The PDK used here is IHP SG13G2 with a modified .lib file: the timing, capacitance and power values were changed, while the .lef, .gds and wire RC files are unchanged. All results below are for the modified .lib, and differ from what the original PDK gives.

### config.mk
export PLATFORM = ihp-sg13g2
export DESIGN_NAME = issue_mem_queue
export DESIGN_NICKNAME = d
export VERILOG_FILES = /design/src/rtl/core_dispatch_pkg.sv /design/src/rtl/issue_mem_queue_ptr.sv /design/src/rtl/issue_mem_queue.sv
export SDC_FILE = /design/constraint.sdc
export NUM_CORES = 1
export LEC_CHECK = 0
export BUFFER_PORTS_ARGS = -buffer_cell sg13g2_buf_2
export CAP_MARGIN = 20
export CORE_ASPECT_RATIO = 0.75
export CORE_MARGIN = 30
export CORE_UTILIZATION = 52
export DETAILED_ROUTE_END_ITERATION = 12
export GPL_TIMING_DRIVEN = 0
export LIB_FILES = /design/modified/sg13g2_stdcell_typ_1p20V_25C.lib
export PLACE_DENSITY_LB_ADDON = 0.2
export SLEW_MARGIN = 20
export SYNTH_ARGS = -nofsm -noshare
export SYNTH_HDL_FRONTEND = slang
export SYNTH_SLANG_ARGS = --single-unit
### constraint.sdc
create_clock -name clk -period 1.3 [get_ports clk]
set_input_delay 0.39 -clock clk [delete_from_list [all_inputs] [get_ports clk]]
set_output_delay 0.39 -clock clk [all_outputs]
set_load 0.05 [all_outputs]
### src/rtl/core_dispatch_pkg.sv
// Shared dispatch-side widths and the MEM issue-queue entry layout.
package core_dispatch_pkg;
    localparam int DATA_W    = 32;
    localparam int ROB_TAG_W = 4;
    localparam int FID_W     = 8;
    localparam int IMM_W     = 26;
    localparam int MEM_CMD_W = 5;

    typedef struct packed {
        logic [DATA_W-1:0]    src0;
        logic [DATA_W-1:0]    src1;
        logic [ROB_TAG_W-1:0] rob;
        logic [IMM_W-1:0]     imm;
        logic [FID_W-1:0]     fid;
        logic [MEM_CMD_W-1:0] mem_cmd;
    } mem_entry_t;
endpackage

### src/rtl/issue_mem_queue_ptr.sv
// Read/write pointers and occupancy for the MEM issue queue; flush clears all state.
module issue_mem_queue_ptr #(
    parameter int DEPTH = 4,
    parameter int PTR_W = $clog2(DEPTH)
) (
    input  logic             clk,
    input  logic             resetn,
    input  logic             i_flush,
    input  logic             i_enq,
    input  logic             i_deq,
    output logic [PTR_W-1:0] o_rptr,
    output logic [PTR_W-1:0] o_wptr,
    output logic [PTR_W:0]   o_count,
    output logic             o_full,
    output logic             o_empty
);
    logic [PTR_W-1:0] r_rptr;
    logic [PTR_W-1:0] r_wptr;
    logic [PTR_W:0]   r_count;

    // Pointer and count state; DEPTH is a power of two so wrap is natural overflow.
    always_ff @(posedge clk or negedge resetn) begin
        if (!resetn) begin
            r_rptr  <= {PTR_W{1'b0}};
            r_wptr  <= {PTR_W{1'b0}};
            r_count <= {(PTR_W+1){1'b0}};
        end else if (i_flush) begin
            r_rptr  <= {PTR_W{1'b0}};
            r_wptr  <= {PTR_W{1'b0}};
            r_count <= {(PTR_W+1){1'b0}};
        end else begin
            if (i_enq) begin
                r_wptr <= r_wptr + {{(PTR_W-1){1'b0}}, 1'b1};
            end
            if (i_deq) begin
                r_rptr <= r_rptr + {{(PTR_W-1){1'b0}}, 1'b1};
            end
            case ({i_enq, i_deq})
                2'b10:   r_count <= r_count + {{PTR_W{1'b0}}, 1'b1};
                2'b01:   r_count <= r_count - {{PTR_W{1'b0}}, 1'b1};
                default: r_count <= r_count;
            endcase
        end
    end

    assign o_rptr  = r_rptr;
    assign o_wptr  = r_wptr;
    assign o_count = r_count;
    assign o_full  = (r_count == (PTR_W+1)'(DEPTH));
    assign o_empty = (r_count == {(PTR_W+1){1'b0}});
endmodule

### src/rtl/issue_mem_queue.sv
// In-order MEM-pipe issue buffer with enqueue-time ALU forwarding.
// Optional same-cycle empty-queue bypass under `ISSUE_MEM_QUEUE_BYPASS_EN.
module issue_mem_queue
    import core_dispatch_pkg::*;
#(
    parameter int DEPTH = 4,
    parameter int PTR_W = $clog2(DEPTH)
) (
    input  logic                 clk,
    input  logic                 resetn,
    input  logic                 bco_valid,
    input  logic                 i_valid,
    input  logic                 i_pipe_mem,
    input  logic [DATA_W-1:0]    i_src0_value,
    input  logic                 i_src0_forward_alu,
    input  logic [DATA_W-1:0]    i_src1_value,
    input  logic                 i_src1_forward_alu,
    input  logic [DATA_W-1:0]    i_alu_result,
    input  logic [ROB_TAG_W-1:0] i_dst_rob,
    input  logic [IMM_W-1:0]     i_imm,
    input  logic [FID_W-1:0]     i_fid,
    input  logic [MEM_CMD_W-1:0] i_mem_cmd,
    output logic                 o_ready,
    output logic                 o_valid,
    input  logic                 i_ready,
    output logic [DATA_W-1:0]    o_src0_value,
    output logic [DATA_W-1:0]    o_src1_value,
    output logic [ROB_TAG_W-1:0] o_dst_rob,
    output logic [IMM_W-1:0]     o_imm,
    output logic [FID_W-1:0]     o_fid,
    output logic [MEM_CMD_W-1:0] o_mem_cmd,
    output logic [PTR_W:0]       o_count
);
    logic [PTR_W-1:0] w_rptr;
    logic [PTR_W-1:0] w_wptr;
    logic [PTR_W:0]   w_count;
    logic             w_full;
    logic             w_empty;
    logic             w_enq;
    logic             w_deq;
    logic             w_bypass;
    logic             w_write;
    mem_entry_t       w_in;
    mem_entry_t       w_head;
    mem_entry_t       r_mem [DEPTH];

    assign w_enq = i_valid & i_pipe_mem & ~w_full & ~bco_valid;
    assign w_deq = ~w_empty & i_ready & ~bco_valid;
`ifdef ISSUE_MEM_QUEUE_BYPASS_EN
    assign w_bypass = w_empty & w_enq & i_ready;
`else
    assign w_bypass = 1'b0;
`endif
    assign w_write = w_enq & ~w_bypass;

    assign w_in.src0    = i_src0_forward_alu ? i_alu_result : i_src0_value;
    assign w_in.src1    = i_src1_forward_alu ? i_alu_result : i_src1_value;
    assign w_in.rob     = i_dst_rob;
    assign w_in.imm     = i_imm;
    assign w_in.fid     = i_fid;
    assign w_in.mem_cmd = i_mem_cmd;

    issue_mem_queue_ptr #(
        .DEPTH (DEPTH),
        .PTR_W (PTR_W)
    ) u_ptr (
        .clk     (clk),
        .resetn  (resetn),
        .i_flush (bco_valid),
        .i_enq   (w_write),
        .i_deq   (w_deq),
        .o_rptr  (w_rptr),
        .o_wptr  (w_wptr),
        .o_count (w_count),
        .o_full  (w_full),
        .o_empty (w_empty)
    );

    // Entry storage; flush leaves payload in place since the pointers gate it.
    always_ff @(posedge clk or negedge resetn) begin
        if (!resetn) begin
            for (int i = 0; i < DEPTH; i++) begin
                r_mem[i] <= {$bits(mem_entry_t){1'b0}};
            end
        end else if (w_write) begin
            r_mem[w_wptr] <= w_in;
        end else begin
            r_mem[w_wptr] <= r_mem[w_wptr];
        end
    end

    // Head selection: stored entry at rptr, or the live input when bypassing.
    always_comb begin
        w_head  = r_mem[w_rptr];
        o_valid = ~w_empty;
        if (w_bypass) begin
            w_head  = w_in;
            o_valid = 1'b1;
        end else begin
            w_head  = r_mem[w_rptr];
            o_valid = ~w_empty;
        end
    end

    assign o_ready      = ~w_full;
    assign o_count      = w_count;
    assign o_src0_value = w_head.src0;
    assign o_src1_value = w_head.src1;
    assign o_dst_rob    = w_head.rob;
    assign o_imm        = w_head.imm;
    assign o_fid        = w_head.fid;
    assign o_mem_cmd    = w_head.mem_cmd;
endmodule
### ihp-sg13g2_excerpts/config.mk
# Excerpt of ihp-sg13g2/config.mk
# A value set with ?= is a default, which the design's own settings replace.
export DONT_USE_CELLS += \
sg13g2_lgcp_1 \
sg13g2_sighold \
sg13g2_slgcp_1 \
sg13g2_dfrbp_2
export IO_PLACER_V ?= Metal2
export IO_PLACER_H ?= Metal3
export MIN_ROUTING_LAYER    ?= Metal2
export MAX_ROUTING_LAYER    ?= Metal5
### ihp-sg13g2_excerpts/tech.lef
# Excerpt of ihp-sg13g2/lef/sg13g2_tech.lef
LAYER Metal1
  TYPE ROUTING ;
  DIRECTION HORIZONTAL ;
  PITCH 0.42 ;
  WIDTH 0.16 ;
END Metal1
LAYER Metal2
  TYPE ROUTING ;
  DIRECTION VERTICAL ;
  PITCH 0.48 ;
  WIDTH 0.20 ;
END Metal2
LAYER Metal3
  TYPE ROUTING ;
  DIRECTION HORIZONTAL ;
  PITCH 0.42 ;
  WIDTH 0.20 ;
END Metal3
LAYER Metal4
  TYPE ROUTING ;
  DIRECTION VERTICAL ;
  PITCH 0.48 ;
  WIDTH 0.20 ;
END Metal4
LAYER Metal5
  TYPE ROUTING ;
  DIRECTION HORIZONTAL ;
  PITCH 0.42 ;
  WIDTH 0.20 ;
END Metal5
# Excerpt of ihp-sg13g2/lef/sg13g2_stdcell.lef
SITE CoreSite
  CLASS CORE ;
  SIZE 0.48 BY 3.78 ;
END CoreSite
### ihp-sg13g2_excerpts/setRC.tcl
# Excerpt of ihp-sg13g2/setRC.tcl
# kohm/um and pF/um, for estimates until the routed wires are extracted.
set_layer_rc -layer Metal2 -resistance 2.53519E-03 -capacitance 1.69121E-04
set_layer_rc -layer Metal3 -resistance 1.54329E-03 -capacitance 1.82832E-04
set_layer_rc -layer Metal4 -resistance 6.31424E-04 -capacitance 1.66454E-04
set_layer_rc -layer Metal5 -resistance 6.84051E-04 -capacitance 8.57431E-05
set_wire_rc -signal -resistance 2.07259E-03 -capacitance 1.73072E-04
set_wire_rc -clock -resistance 2.48603E-03 -capacitance 1.44812E-04
### ihp-sg13g2_excerpts/modified/cells.lib
/* Modified .lib (not the original IHP SG13G2 values) */
/* An excerpt, not the whole library; the values are the modified ones that the flow read. Cells:
   for some kinds of gate, the type with the most instances after synthesis (run 1). Some cells of
   the worst setup path after synthesis (run 1) are included. Some of that path's arcs have their
   delay table, with only the index points near the path's slews and loads. Of an arc's conditions,
   only those that set its delay on the path are kept. The other tables are samples, cut to their
   first index points. Other cells, attributes and tables are omitted. */
/* /design/modified/sg13g2_stdcell_typ_1p20V_25C.lib (modified) */
library (sg13g2_stdcell_typ_1p20V_25C) {
  delay_model : table_lookup;
  capacitive_load_unit (1,pf);
  leakage_power_unit : "1pW";
  time_unit : "1ns";
  voltage_unit : "1V";
  nom_voltage : 1.2;
  power_lut_template (POWER_7x7ds1) {
    variable_1 : input_transition_time;
    variable_2 : total_output_net_capacitance;
  }
  lu_table_template (TIMING_DELAY_7x7ds1) {
    variable_1 : input_net_transition;
    variable_2 : total_output_net_capacitance;
  }
  power_lut_template (passive_POWER_7x1ds1) {
    variable_1 : input_transition_time;
  }
  cell (sg13g2_a21o_1) {
    area : 12.7008;
    pin (X) {
      direction : "output";
      function : "((A1*A2)+B1)";
      timing () {
        related_pin : "B1";
        timing_sense : positive_unate;
        timing_type : combinational;
        when : "(A1 * !A2)";
        cell_fall (TIMING_DELAY_7x7ds1) {
          index_1 ("0.0186, 0.0966");
          index_2 ("0.001, 0.0234, 0.039");
          values ( \
            "0.0639995, 0.109875, 0.135398", \
            "0.0870105, 0.13315, 0.158899" \
          );
        }
      }
    }
    pin (A1) {
      direction : "input";
      capacitance : 0.00252735;
    }
    pin (A2) {
      direction : "input";
      capacitance : 0.00261083;
    }
    pin (B1) {
      direction : "input";
      capacitance : 0.00244742;
    }
  }
  cell (sg13g2_a21oi_1) {
    area : 9.072;
    cell_leakage_power : 52.6594;
    pin (Y) {
      direction : "output";
      function : "!((A1*A2)+B1)";
    }
    pin (A1) {
      direction : "input";
      capacitance : 0.00280295;
    }
    pin (A2) {
      direction : "input";
      capacitance : 0.00283603;
    }
    pin (B1) {
      direction : "input";
      capacitance : 0.00267681;
    }
  }
  cell (sg13g2_and2_1) {
    area : 9.072;
    cell_leakage_power : 59.1723;
    pin (X) {
      direction : "output";
      function : "(A*B)";
      timing () {
        related_pin : "A";
        timing_sense : positive_unate;
        timing_type : combinational;
        cell_rise (TIMING_DELAY_7x7ds1) {
          index_1 ("0.0186, 0.0966, 0.174");
          index_2 ("0.001, 0.0234, 0.039");
          values ( \
            "0.053701, 0.109416, 0.144816", \
            "0.0797746, 0.136278, 0.171616", \
            "0.0968849, 0.154058, 0.189579" \
          );
        }
      }
    }
    pin (A) {
      direction : "input";
      capacitance : 0.00305107;
    }
    pin (B) {
      direction : "input";
      capacitance : 0.00304334;
    }
  }
  cell (sg13g2_buf_8) {
    area : 23.5872;
    cell_leakage_power : 415.614;
    pin (X) {
      direction : "output";
      function : "A";
      timing () {
        related_pin : "A";
        timing_sense : positive_unate;
        timing_type : combinational;
        cell_rise (TIMING_DELAY_7x7ds1) {
          index_1 ("0.0186, 0.0966, 0.174");
          index_2 ("0.001, 0.1872, 0.312");
          values ( \
            "0.0458137, 0.105543, 0.141514", \
            "0.0768164, 0.13751, 0.173359", \
            "0.0969863, 0.15929, 0.195062" \
          );
        }
      }
      internal_power () {
        related_pin : "A";
        rise_power (POWER_7x7ds1) {
          index_1 ("0.0186, 0.0966");
          index_2 ("0.001, 0.1872");
          values ( \
            "0.0642164, 0.0715608", \
            "0.0629515, 0.0680335" \
          );
        }
      }
    }
    pin (A) {
      direction : "input";
      capacitance : 0.00830881;
    }
  }
  cell (sg13g2_dfrbpq_1) {
    area : 48.9888;
    cell_leakage_power : 367.572;
    pin (Q) {
      direction : "output";
      function : "IQ";
      timing () {
        related_pin : "CLK";
        timing_sense : non_unate;
        timing_type : rising_edge;
        cell_rise (TIMING_DELAY_7x7ds1) {
          index_1 ("0.0186, 0.0966");
          index_2 ("0.001, 0.0234, 0.039");
          values ( \
            "0.164128, 0.232634, 0.278116", \
            "0.203577, 0.272687, 0.318291" \
          );
        }
      }
    }
    pin (CLK) {
      direction : "input";
      capacitance : 0.00246502;
      internal_power () {
        rise_power (passive_POWER_7x1ds1) {
          index_1 ("0.0186, 0.0966");
          values ( \
            "0.0176749, 0.0170568" \
          );
        }
      }
    }
    pin (D) {
      direction : "input";
      capacitance : 0.00126346;
    }
    pin (RESET_B) {
      direction : "input";
      capacitance : 0.00452713;
    }
    ff (IQ,IQN) {
      clear : "RESET_B'";
      clocked_on : "CLK";
      next_state : "D";
    }
  }
  cell (sg13g2_inv_1) {
    area : 5.4432;
    cell_leakage_power : 45.3623;
    pin (Y) {
      direction : "output";
      function : "!(A)";
      timing () {
        related_pin : "A";
        timing_sense : negative_unate;
        timing_type : combinational;
        cell_rise (TIMING_DELAY_7x7ds1) {
          index_1 ("0.0186, 0.0966");
          index_2 ("0.001, 0.0234, 0.039");
          values ( \
            "0.0156292, 0.0645216, 0.0973841", \
            "0.0302734, 0.096808, 0.13098" \
          );
        }
      }
    }
    pin (A) {
      direction : "input";
      capacitance : 0.00338359;
    }
  }
  cell (sg13g2_mux2_1) {
    area : 18.144;
    cell_leakage_power : 96.0722;
    pin (X) {
      direction : "output";
      function : "(!S*A0)+(S*A1)";
      timing () {
        related_pin : "S";
        timing_sense : negative_unate;
        timing_type : combinational;
        when : "(A0 * !A1)";
        cell_fall (TIMING_DELAY_7x7ds1) {
          index_1 ("0.0186, 0.0966");
          index_2 ("0.001, 0.0234");
          values ( \
            "0.0845503, 0.124857", \
            "0.104915, 0.145178" \
          );
        }
      }
      internal_power () {
        related_pin : "S";
        rise_power (POWER_7x7ds1) {
          index_1 ("0.0186, 0.0966");
          index_2 ("0.001, 0.0234, 0.039");
          values ( \
            "0.0110737, 0.011538, 0.0115715", \
            "0.0109622, 0.011403, 0.0114743" \
          );
        }
      }
    }
    pin (A0) {
      direction : "input";
      capacitance : 0.00311422;
    }
    pin (A1) {
      direction : "input";
      capacitance : 0.00323076;
    }
    pin (S) {
      direction : "input";
      capacitance : 0.00565635;
    }
  }
  cell (sg13g2_nand3_1) {
    area : 9.072;
    cell_leakage_power : 67.1323;
    pin (Y) {
      direction : "output";
      function : "!(A*B*C)";
    }
    pin (A) {
      direction : "input";
      capacitance : 0.00296616;
    }
    pin (B) {
      direction : "input";
      capacitance : 0.00309977;
    }
    pin (C) {
      direction : "input";
      capacitance : 0.00306855;
    }
  }
  cell (sg13g2_nand3b_1) {
    area : 12.7008;
    pin (Y) {
      direction : "output";
      function : "!(!A_N*B*C)";
      timing () {
        related_pin : "A_N";
        timing_sense : positive_unate;
        timing_type : combinational;
        cell_fall (TIMING_DELAY_7x7ds1) {
          index_1 ("0.0186, 0.0966");
          index_2 ("0.001, 0.0234");
          values ( \
            "0.079194, 0.222619", \
            "0.112017, 0.255462" \
          );
        }
      }
    }
    pin (A_N) {
      direction : "input";
      capacitance : 0.00228924;
    }
    pin (B) {
      direction : "input";
      capacitance : 0.00306228;
    }
    pin (C) {
      direction : "input";
      capacitance : 0.00307954;
    }
  }
  cell (sg13g2_nor2_1) {
    area : 7.2576;
    cell_leakage_power : 36.4863;
    pin (Y) {
      direction : "output";
      function : "!(A+B)";
    }
    pin (A) {
      direction : "input";
      capacitance : 0.00319271;
    }
    pin (B) {
      direction : "input";
      capacitance : 0.00306501;
    }
  }
  cell (sg13g2_nor3_2) {
    area : 16.3296;
    pin (Y) {
      direction : "output";
      function : "!(A+B+C)";
      timing () {
        related_pin : "C";
        timing_sense : negative_unate;
        timing_type : combinational;
        cell_rise (TIMING_DELAY_7x7ds1) {
          index_1 ("0.0186, 0.0966, 0.174");
          index_2 ("0.001, 0.0468, 0.078");
          values ( \
            "0.0481498, 0.263667, 0.406389", \
            "0.0723085, 0.294153, 0.437621", \
            "0.0871427, 0.325986, 0.469395" \
          );
        }
      }
    }
    pin (A) {
      direction : "input";
      capacitance : 0.00604767;
    }
    pin (B) {
      direction : "input";
      capacitance : 0.00603939;
    }
    pin (C) {
      direction : "input";
      capacitance : 0.00585044;
    }
  }
  cell (sg13g2_o21ai_1) {
    area : 9.072;
    cell_leakage_power : 55.7216;
    pin (Y) {
      direction : "output";
      function : "!((A1+A2)*B1)";
      timing () {
        related_pin : "A1";
        timing_sense : negative_unate;
        timing_type : combinational;
        cell_rise (TIMING_DELAY_7x7ds1) {
          index_1 ("0.0186, 0.0966");
          index_2 ("0.001, 0.0234, 0.039");
          values ( \
            "0.0494627, 0.165484, 0.244928", \
            "0.0705577, 0.189464, 0.269117" \
          );
        }
      }
    }
    pin (A1) {
      direction : "input";
      capacitance : 0.00455159;
    }
    pin (A2) {
      direction : "input";
      capacitance : 0.00450981;
    }
    pin (B1) {
      direction : "input";
      capacitance : 0.004333;
    }
  }
  cell (sg13g2_or3_1) {
    area : 12.7008;
    cell_leakage_power : 74.373;
    pin (X) {
      direction : "output";
      function : "(A+B+C)";
      timing () {
        related_pin : "A";
        timing_sense : positive_unate;
        timing_type : combinational;
        cell_rise (TIMING_DELAY_7x7ds1) {
          index_1 ("0.0186, 0.0966, 0.174");
          index_2 ("0.001, 0.0234");
          values ( \
            "0.0484173, 0.0991478", \
            "0.0790815, 0.130108", \
            "0.0999292, 0.151774" \
          );
        }
      }
    }
    pin (A) {
      direction : "input";
      capacitance : 0.00329467;
    }
    pin (B) {
      direction : "input";
      capacitance : 0.00321009;
    }
    pin (C) {
      direction : "input";
      capacitance : 0.00305191;
    }
  }
  cell (sg13g2_xnor2_1) {
    area : 14.5152;
    cell_leakage_power : 112.965;
    pin (Y) {
      direction : "output";
      function : "!(A^B)";
      timing () {
        related_pin : "A";
        timing_sense : non_unate;
        timing_type : combinational;
        cell_rise (TIMING_DELAY_7x7ds1) {
          index_1 ("0.0186, 0.0966, 0.174");
          index_2 ("0.001, 0.0234, 0.039");
          values ( \
            "0.0320937, 0.109985, 0.163045", \
            "0.0483433, 0.128964, 0.182239", \
            "0.0584378, 0.145357, 0.199091" \
          );
        }
      }
    }
    pin (A) {
      direction : "input";
      capacitance : 0.00747698;
    }
    pin (B) {
      direction : "input";
      capacitance : 0.00676745;
    }
  }
}
The following results are with the modified .lib, not the original.
* Cells and area after synthesis (run 1), for the excerpt's cell types
** Cells by type
- mux2_1 :: count 493, total area 8945.0 sq um
- dfrbpq_1 :: count 435, total area 21310.1 sq um
- buf_8 :: count 36, total area 849.1 sq um
- nor2_1 :: count 6, total area 43.5 sq um
- nand3_1 :: count 4, total area 36.3 sq um
- a21oi_1 :: count 3, total area 27.2 sq um
- o21ai_1 :: count 3, total area 27.2 sq um
- xnor2_1 :: count 2, total area 29.0 sq um
- nand3b_1 :: count 2, total area 25.4 sq um
- nor3_2 :: count 1, total area 16.3 sq um
- a21o_1 :: count 1, total area 12.7 sq um
- or3_1 :: count 1, total area 12.7 sq um
- and2_1 :: count 1, total area 9.1 sq um
- inv_1 :: count 1, total area 5.4 sq um
- types not in the excerpt (13) :: count 175, total area 5078.5 sq um
- total :: count 1164, total area 36427.7 sq um

* Cell delays on the worst setup path before layout (run 1)
OpenSTA, ideal clock, no wires.
** Launch
- Path kind :: input to register
- Input arrival :: 0.3900 ns
** Arcs
- buf_8 :: pins A->X, transitions fall->fall, slew at the input 0.0000 ns, load capacitance 0.0240 pF, cell delay 0.0510 ns
- nand3b_1 :: pins A_N->Y, transitions fall->fall, slew at the input 0.0196 ns, load capacitance 0.0075 pF, cell delay 0.1212 ns
- a21o_1 :: pins B1->X, transitions fall->fall, slew at the input 0.0921 ns, load capacitance 0.0025 pF, cell delay 0.0888 ns
- buf_2 :: pins A->X, transitions fall->fall, slew at the input 0.0192 ns, load capacitance 0.0174 pF, cell delay 0.0683 ns
- nor3_2 :: pins C->Y, transitions fall->rise, slew at the input 0.0323 ns, load capacitance 0.0084 pF, cell delay 0.0876 ns
- buf_8 :: pins A->X, transitions rise->rise, slew at the input 0.0964 ns, load capacitance 0.0760 pF, cell delay 0.1012 ns
- buf_16 :: pins A->X, transitions rise->rise, slew at the input 0.0436 ns, load capacitance 0.0820 pF, cell delay 0.0690 ns
- buf_8 :: pins A->X, transitions rise->rise, slew at the input 0.0288 ns, load capacitance 0.0571 pF, cell delay 0.0679 ns
- mux2_1 :: pins S->X, transitions rise->fall, slew at the input 0.0343 ns, load capacitance 0.0013 pF, cell delay 0.0892 ns
** End of the path
- Arrival :: 1.1342 ns
- Data required time :: 1.1769 ns
- Path slack :: 0.0427 ns

The following results are with the modified .lib, not the original.
==> results.json, run 1 <==
{
  "outcome": "complete, but fails checks",
  "violations": "negative setup slack",
  "fin_util_pct": 67.60,
  "gr-total-overflow": 0,
  "clkPwrFrac_pct": 28.5,
  "rsz0062_at_grt": "yes",
  "syn-num-nets": 1311,
  "syn_inst": 1164,
  "synth-main-ff-cell": "dfrbpq_1",
  "power_switching_mw": 7.107,
  "critPathLaunchType": "register",
  "synth_cell_type_count": 27,
  "fill_cells": 2761,
  "std_cell_rows": 60,
  "power_density_mw_per_mm2": 1222,
  "start_util_pct": 52.61,
  "drcViolationCount": 0,
  "worstMarginPinSlew_ps": 398.4,
  "clk_latency_ps": 230,
  "dr.pass1.iters": 4,
  "dpl_cell_area_mm2": 0.03981,
  "drv_fanout": 0,
  "cp_data_arrival_time_ps": 950,
  "via_per_inst": 6.995,
  "tapCellCount": 0,
  "final_area_mm2": 0.04680,
  "fin_nets": 1823,
  "syn-cell-area_mm2": 0.03643,
  "fmax_mhz": 747.5,
  "portBuffers": 254,
  "end_kind": "output port",
  "ys_ff_latch": 435,
  "combPwrFrac_pct": 13.4,
  "io_pins": 259,
  "crit_slowest_cell": "dfrbpq_2",
  "clk_transition_reported_paths_ps": 20,
  "htree_levels": 3,
  "grt_max_degree": 9,
  "period_minus_slack_ps": 1338,
  "clock_path_buffers": 3,
  "drv_cap": 0,
  "drt-initial-drc-count": 462,
  "place_congestion": 0.4994,
  "post-route-period-util_pct": 102.9,
  "antenna_found_initial": 1,
  "wl_um": 80250,
  "seqPwrFrac_pct": 58.0,
  "critical_path.cell_chain": "buf_16 > buf_2 > buf_8 > buf_16 > mux4_1 > buf_8",
  "finalHoldViolations": 0,
  "max_stage_delay_ps": 230,
  "whs_ps": 274.0,
  "n_antenna_cell": 0,
  "cts_tree": "done",
  "die_area_mm2": 0.1057,
  "final_cells": 1676,
  "cts_root_buf": "buf_16",
  "setup_slack_ps": -37.83,
  "maxSlewViolCount": 0,
  "p_int_mw": 50.09,
  "grt.total_usage_pct": 9.699,
  "cts_hold_buf": 0,
  "first_global_vias": 13370,
  "syn2layout_area_growth_pct": 28.49,
  "required_ps": 910,
  "finalClockSkew_ps": 5.444,
  "core_area_mm2": 0.06924,
  "grt_pass1_wl_um": 114900,
  "criticalPathCategory": "reg -> out",
  "ir_drop_v": 0.01672,
  "wl_per_cell_um": 47.88,
  "yosys_warnings": 1,
  "p_leak_nw": 1238,
  "hold_path.class": "in -> reg",
  "clock_sinks": 435,
  "numCtsBuffers": 64,
  "ant_nets": 0,
  "vias": 11720,
  "setup_viol": 56,
  "syn_area_per_cell_um2": 31.30,
  "die_height_um": 289.2,
  "max_slew_margin_pct": 84.11,
  "drive_gt1_share_pct": 29.47,
  "swShare_pct": 12.42,
  "place.detailed.hpwl_um": 62320,
  "place_inst": 1566,
  "die_x_um": 365.6,
  "seq_area_frac_synth_pct": 58.50,
  "critPathMaxFanout": 8
}
metal layers:
layer / up-vias / global-route usage, % / routed length, µm
Metal1: 5877 / - / -
Metal2: 5758 / 23.35 / 43960
Metal3: 86 / 16.08 / 35930
Metal4: 2 / 0 / 357
Metal5: - / 0 / 1
Yosys cell counts, types with 2 or more instances:
| cell | number | share of area (%) |
|---|---|---|
| nor2_1 | 6 | 0.12 |
| buf_2 | 14 | 0.35 |
| buf_8 | 36 | 2.3 |
| nand3_1 | 4 | 0.10 |
| nor2b_1 | 3 | 0.075 |
| buf_16 | 11 | 1.4 |
| dfrbpq_1 | 435 | 58 |
| o21ai_1 | 3 | 0.075 |
| xnor2_1 | 2 | 0.080 |
| a21oi_1 | 3 | 0.075 |
| xor2_1 | 2 | 0.080 |
| buf_1 | 28 | 0.56 |
| buf_4 | 3 | 0.12 |
| mux2_1 | 493 | 25 |
| nand3b_1 | 2 | 0.070 |
| nand2_1 | 2 | 0.040 |
| mux4_1 | 107 | 11 |
path summary, 6_finish.rpt:
check | start | end | slack (ps) | cells past startpoint
max in group asynchronous | resetn | r_mem[70] | 70 | 6
max reg2reg | u_ptr.o_count[1] | r_mem[18] | 50 | 10
max | u_ptr.o_rptr[0] | o_fid[7] | -40 | 6
min in group asynchronous | resetn | r_mem[42] | 590 | 2
min reg2reg | r_mem[16] | r_mem[16] | 280 | 1
min | bco_valid | u_ptr.o_wptr[1] | 270 | 2
stage by stage:
step                      TNS [ps]  worst slack [ps]  power, mW
after global routing         -8806            -113.1      58.08
after global placement    -1399680             -3361      39.18
after detailed placement   -189360            -646.2      39.05
final                       -634.0            -37.83      57.20
after CTS                    -6138            -106.3      56.88
after floorplan                  0             42.69      36.90
critical path: cells and delay by family (launching register included):
family,cells,cell delay [ps]
buffers and inverters,5,360
DFF,1,230
muxes,1,120
logic make-up after synthesis:
family,count (synthesis),share of synthesized area (%)
compound gates,9,0.2640
xor+xnor,4,0.1594
buf+inv,93,4.742
flops,435,58.50
mux,600,35.75
simple gates,23,0.5877
state kept, by name, summed over array words and instances, names as in the netlist:
signal,flops
u_ptr.o_count,3
u_ptr.o_wptr,2
r_mem,428
u_ptr.o_rptr,2
what timing repair did:
action / 4_1_cts / 5_1_grt
pin swaps: 2 / 2
setup buffers: 38 / 17
resized for setup: 376 / 90
setup endpoints to repair: 395 / 343
power by group through the flow:
stage	logic [mW]	registers [mW]	clock network, mW
final	7.67	33.2	16.3
after global routing	7.97	33.3	16.8
after CTS	7.33	33.2	16.4
after detailed placement	5.69	33.4	0
after global placement	5.51	33.7	0
after floorplan	3.72	33.2	0
cell usage in the layout (no fill, tap or decap), types with 3 or more instances in the layout:
master	n
a21oi_1	3
nand3_1	4
mux4_1	107
dfrbpq_1	433
mux2_1	493
buf_1	116
nor2b_1	3
buf_4	34
nor2_1	5
o21ai_1	3
buf_8	147
buf_16	124
buf_2	182
area by class of cell:
cell class                 instances  area (µm²)  share of cell area [%]
timing repair buffer             454        6875                   14.69
clock inverter                     1       10.89                 0.02326
inverter                           1       5.443                 0.01163
multi-input combinational        636       13400                   28.62
buffer                            84        2255                   4.819
clock buffer                      65        2948                   6.299
sequential                       435       21310                   45.54
Note: power is estimated with default switching activity, not from simulation.
==> run 2: changes to the inputs <==
==> constraint.sdc (replaced) <==
create_clock -name clk -period 1.3 [get_ports clk]
set_input_delay 0.13 -clock clk [delete_from_list [all_inputs] [get_ports clk]]
set_output_delay 0.13 -clock clk [all_outputs]
set_load 0.05 [all_outputs]
The following results are with the modified .lib, not the original.
==> results.json, run 2 (same netlist as run 1, synthesis figures left out) <==
{
  "crit_slowest_cell": "buf_1",
  "first_global_vias": 13160,
  "max_stage_delay_ps": 200,
  "worstMarginPinSlew_ps": 415.3,
  "numCtsBuffers": 64,
  "grt.total_usage_pct": 9.580,
  "die_x_um": 365.6,
  "cts_tree": "done",
  "largest_register_ffs": 428,
  "regMostFlops": "r_mem",
  "place_inst": 1566,
  "period_minus_slack_ps": 1227,
  "fill_cells": 3043,
  "wl_um": 79310,
  "place.detailed.hpwl_um": 62320,
  "die_height_um": 289.2,
  "place_congestion": 0.4994,
  "drv_cap": 0,
  "drv_fanout": 0,
  "antenna_found_initial": 1,
  "clock_sinks": 435,
  "whs_ps": 64.18,
  "tapCellCount": 0,
  "grt_pass1_wl_um": 113100,
  "final_common_cell": "mux2_1",
  "p_leak_nw": 1300,
  "drive_gt1_share_pct": 27.56,
  "final_cells": 1641,
  "power_density_mw_per_mm2": 1268,
  "std_cell_rows": 60,
  "cts_root_buf": "buf_16",
  "io_pins": 259,
  "drcViolationCount": 0,
  "setup_viol": 0,
  "gr-total-overflow": 0,
  "critPathLaunchType": "register",
  "core_area_mm2": 0.06924,
  "clk_transition_reported_paths_ps": 20,
  "post-route-period-util_pct": 94.41,
  "required_ps": 1410,
  "fin_util_pct": 63.09,
  "outcome": "finished clean",
  "wl_per_cell_um": 48.33,
  "critical_path.cell_chain": "buf_2 > nor2_2 > a21o_1 > buf_2 > nor3_2 > buf_8 > buf_8 > buf_1 > mux2_1",
  "syn2layout_area_growth_pct": 19.91,
  "maxSlewViolCount": 0,
  "setup_slack_ps": 72.61,
  "die_area_mm2": 0.1057,
  "finalHoldViolations": 0,
  "layout_common_cells": "mux2_1, dfrbpq_1, buf_2",
  "clock_path_buffers": 3,
  "fmax_mhz": 814.7,
  "critPathMaxFanout": 8,
  "vias": 11520,
  "finalClockSkew_ps": 5.967,
  "dp_slack_ps": -455.7,
  "fin_nets": 1787,
  "dr.pass1.iters": 4,
  "start_util_pct": 52.61,
  "end_kind": "register",
  "cp_data_arrival_time_ps": 1330,
  "via_per_inst": 7.020,
  "ir_drop_v": 0.01762,
  "clk_latency_ps": 230,
  "rsz0062_at_grt": "yes",
  "ant_nets": 0,
  "portBuffers": 254,
  "drt-initial-drc-count": 444,
  "htree_levels": 3,
  "grt_max_degree": 9,
  "max_slew_margin_pct": 83.44,
  "hold_path.class": "in -> reg",
  "criticalPathCategory": "reg -> reg"
}
## run 2: cell types whose count changed in the layout (fill, tap and decap cells not counted), sizes merged
| cell | before | now |
|---|---|---|
| antennanp | 0 | 1 |
| buf | 603 | 566 |
| dlygate4sd3 | 0 | 1 |
## run 2: stage by stage
| step | area, µm² | total power [mW] | setup TNS, ps |
|---|---|---|---|
| floorplan | 36430 | 36.90 | 0 |
| global placement | 38730 | 39.18 | -1265750 |
| detailed placement | 39810 | 39.05 | -49500 |
| CTS | 43360 | 55.35 | -0.5876 |
| global route | 43680 | 56.26 | -143.1 |
| finish | 43680 | 55.39 | 0 |
## run 2: final timing paths
check / slack [ps] / depth (start not counted) / from / end
max reg2reg: 70 / 9 / u_ptr.o_count[0] / r_mem[425]
min in group asynchronous: 470 / 3 / resetn / r_mem[42]
max in group asynchronous: 140 / 7 / resetn / r_mem[20]
max: 70 / 9 / u_ptr.o_count[0] / r_mem[425]
min: 60 / 2 / i_imm[13] / r_mem[133]
min reg2reg: 280 / 1 / r_mem[16] / r_mem[16]
## run 2: metal layers
metal / up-vias / global-route usage [%] / wire (µm)
Metal4: 2 / 0 / 574
Metal1: 5815 / - / -
Metal5: - / 0 / 5
Metal3: 69 / 16.12 / 35960
Metal2: 5633 / 22.78 / 42780
## run 2: power by group
group,total (mW),switching [mW],internal [mW]
Combinational,5.87,2.67,3.20
Sequential,33.2,0.600,32.6
Clock,16.3,3.67,12.7
## run 2: layout make-up
| class | count | area (µm²) | area share (%) |
|---|---|---|---|
| antenna | 1 | 5.443 | 0.01246 |
| buffer | 92 | 1900 | 4.349 |
| clock buffer | 65 | 2948 | 6.750 |
| clock inverter | 1 | 10.89 | 0.02492 |
| inverter | 1 | 5.443 | 0.01246 |
| multi-input combinational | 636 | 13390 | 30.66 |
| sequential | 435 | 21310 | 48.79 |
| timing repair buffer | 410 | 4106 | 9.400 |
## run 2: worst max-delay path: cells and delay by family (launching register included)
kind	cells	cell delay, ps
mux	1	130
compound gates	1	90
buf+inv	5	540
flops	1	190
simple gates	2	170
## run 2: timing repair
| item | CTS | global route |
|---|---|---|
| setup buffers | 3 | 4 |
| hold buffers | 1 | 0 |
| hold endpoints to repair | 7 | 0 |
| pin swaps | 1 | 1 |
| gates resized for setup | 116 | 53 |
| setup endpoints to repair | 320 | 250 |
==> run 3: changes to the inputs <==
Settings changed: CORE_UTILIZATION 52 to 58, CTS_BUF_LIST from default to sg13g2_buf_8 sg13g2_buf_16.
Clock period 1.3 ns to 1.16 ns, I/O delays scaled along.
The following results are with the modified .lib, not the original.
==> results.json, run 3 (same netlist as run 1, synthesis figures left out) <==
{
  "setup_tns_ps": 0,
  "cts_root_buf": "buf_16",
  "die_height_um": 277.0,
  "dp_slack_ps": -648.5,
  "htree_levels": 3,
  "ir_drop_v": 0.02230,
  "end_kind": "register",
  "rsz0062_at_grt": "yes",
  "multi_input_area_mm2": 0.01339,
  "numCtsBuffers": 64,
  "clock_path_buffers": 3,
  "core_area_mm2": 0.06226,
  "whs_ps": 55.23,
  "dpl_cell_area_mm2": 0.03980,
  "cts_tree": "done",
  "criticalPathCategory": "reg -> reg",
  "grt_max_degree": 9,
  "combPwrFrac_pct": 11.4,
  "place.detailed.hpwl_um": 61060,
  "final_cells": 1650,
  "power_switching_mw": 7.814,
  "syn2layout_area_growth_pct": 23.08,
  "fin_nets": 1797,
  "finalHoldViolations": 0,
  "total_power_mw": 62.63,
  "die_area_mm2": 0.09679,
  "largest_register_ffs": 428,
  "place_inst": 1565,
  "swShare_pct": 12.48,
  "clk_transition_reported_paths_ps": 20,
  "final_area_mm2": 0.04483,
  "layout_common_cells": "mux2_1, dfrbpq_1, buf_2",
  "wl_um": 77850,
  "wl_per_cell_um": 47.18,
  "portBuffers": 254,
  "ant_nets": 0,
  "grt.total_usage_pct": 10.23,
  "cp_data_arrival_time_ps": 1210,
  "regMostFlops": "r_mem",
  "required_ps": 1260,
  "grt_pass1_wl_um": 110700,
  "std_cell_rows": 57,
  "seq_area_mm2": 0.02132,
  "drv_fanout": 0,
  "clkPwrFrac_pct": 29.2,
  "antenna_found_initial": 0,
  "p_int_mw": 54.81,
  "period_minus_slack_ps": 1116,
  "die_x_um": 349.4,
  "power_density_mw_per_mm2": 1397,
  "finalClockSkew_ps": 6.234,
  "gr-total-overflow": 0,
  "post-route-period-util_pct": 96.23,
  "drcViolationCount": 0,
  "worstMarginPinSlew_ps": 343.1,
  "p_leak_nw": 993.2,
  "clock_sinks": 435,
  "drive_gt1_share_pct": 28.55,
  "fmax_mhz": 895.8,
  "critPathLaunchType": "register",
  "drt-initial-drc-count": 505,
  "place_congestion": 0.5566,
  "hold_path.class": "in -> reg",
  "outcome": "finished clean",
  "first_global_vias": 13180,
  "final_common_cell": "mux2_1",
  "critPathMaxFanout": 8,
  "setup_slack_ps": 43.71,
  "seqPwrFrac_pct": 59.4,
  "dr.pass1.iters": 5,
  "vias": 11600,
  "n_antenna_cell": 0,
  "io_pins": 259,
  "fill_cells": 2296,
  "setup_viol": 0,
  "maxSlewViolCount": 0,
  "tapCellCount": 0,
  "max_slew_margin_pct": 86.32,
  "fin_util_pct": 72.01,
  "via_per_inst": 7.033,
  "clk_latency_ps": 220,
  "start_util_pct": 58.51,
  "drv_cap": 0
}
run 3: cell types whose count changed in the layout (fill, tap and decap cells not counted), sizes merged:
| cell | change |
|---|---|
| buf | +6 |
| dlygate4sd3 | +4 |
| antennanp | -1 |
run 3: worst paths after layout:
path | from | to | slack (ps) | depth (start not counted)
worst max-delay path | u_ptr.o_count[2] | r_mem[192] | 40 | 7
worst min-delay path | i_fid[0] | r_mem[5] | 60 | 2
worst max register to register | u_ptr.o_count[2] | r_mem[192] | 40 | 7
min in group asynchronous | resetn | r_mem[43] | 400 | 3
max in group asynchronous | resetn | r_mem[110] | 160 | 6
worst min register to register | r_mem[123] | r_mem[123] | 280 | 1
run 3: cell type report:
| type | instances | area share [%] |
|---|---|---|
| Timing Repair Buffer | 424 | 11.23 |
| Inverter | 1 | 0.01214 |
| Clock buffer | 65 | 6.576 |
| Sequential cell | 435 | 47.55 |
| Clock inverter | 1 | 0.02428 |
| Multi-Input combinational cell | 636 | 29.87 |
| Buffer | 88 | 4.731 |
run 3: critical path, cell delays in order, from the launching register on:
cell and delay, ps:
dfrbpq_2 190, buf_8 70, a21oi_2 70, nand3_1 150, buf_8 120, buf_8 70
buf_1 200, mux2_1 120
run 3: repair_timing:
action | CTS | global route
hold endpoints to repair | 7 | 5
setup buffers | 13 | 5
endpoints found under the setup margin | 469 | 288
hold buffers | 1 | 4
pin swaps | 3 | 2
gates resized for setup | 220 | 73
run 3: per-layer routing:
metal	global-route usage, %	wire length (µm)	part of all wire (%)
Metal2	23.38	39740	51
Metal3	17.99	37500	48
Metal5	0	0	0
Metal4	0	609	0.78
run 3: power by group through the flow:
| stage | registers, mW | logic (mW) | clock network (mW) |
|---|---|---|---|
| CTS | 37.2 | 6.88 | 18.3 |
| global route | 37.3 | 7.45 | 18.8 |
| finish | 37.2 | 7.12 | 18.3 |
| global placement | 37.7 | 6.16 | 0 |
| floorplan | 37.2 | 4.17 | 0 |
| detailed placement | 37.4 | 6.35 | 0 |
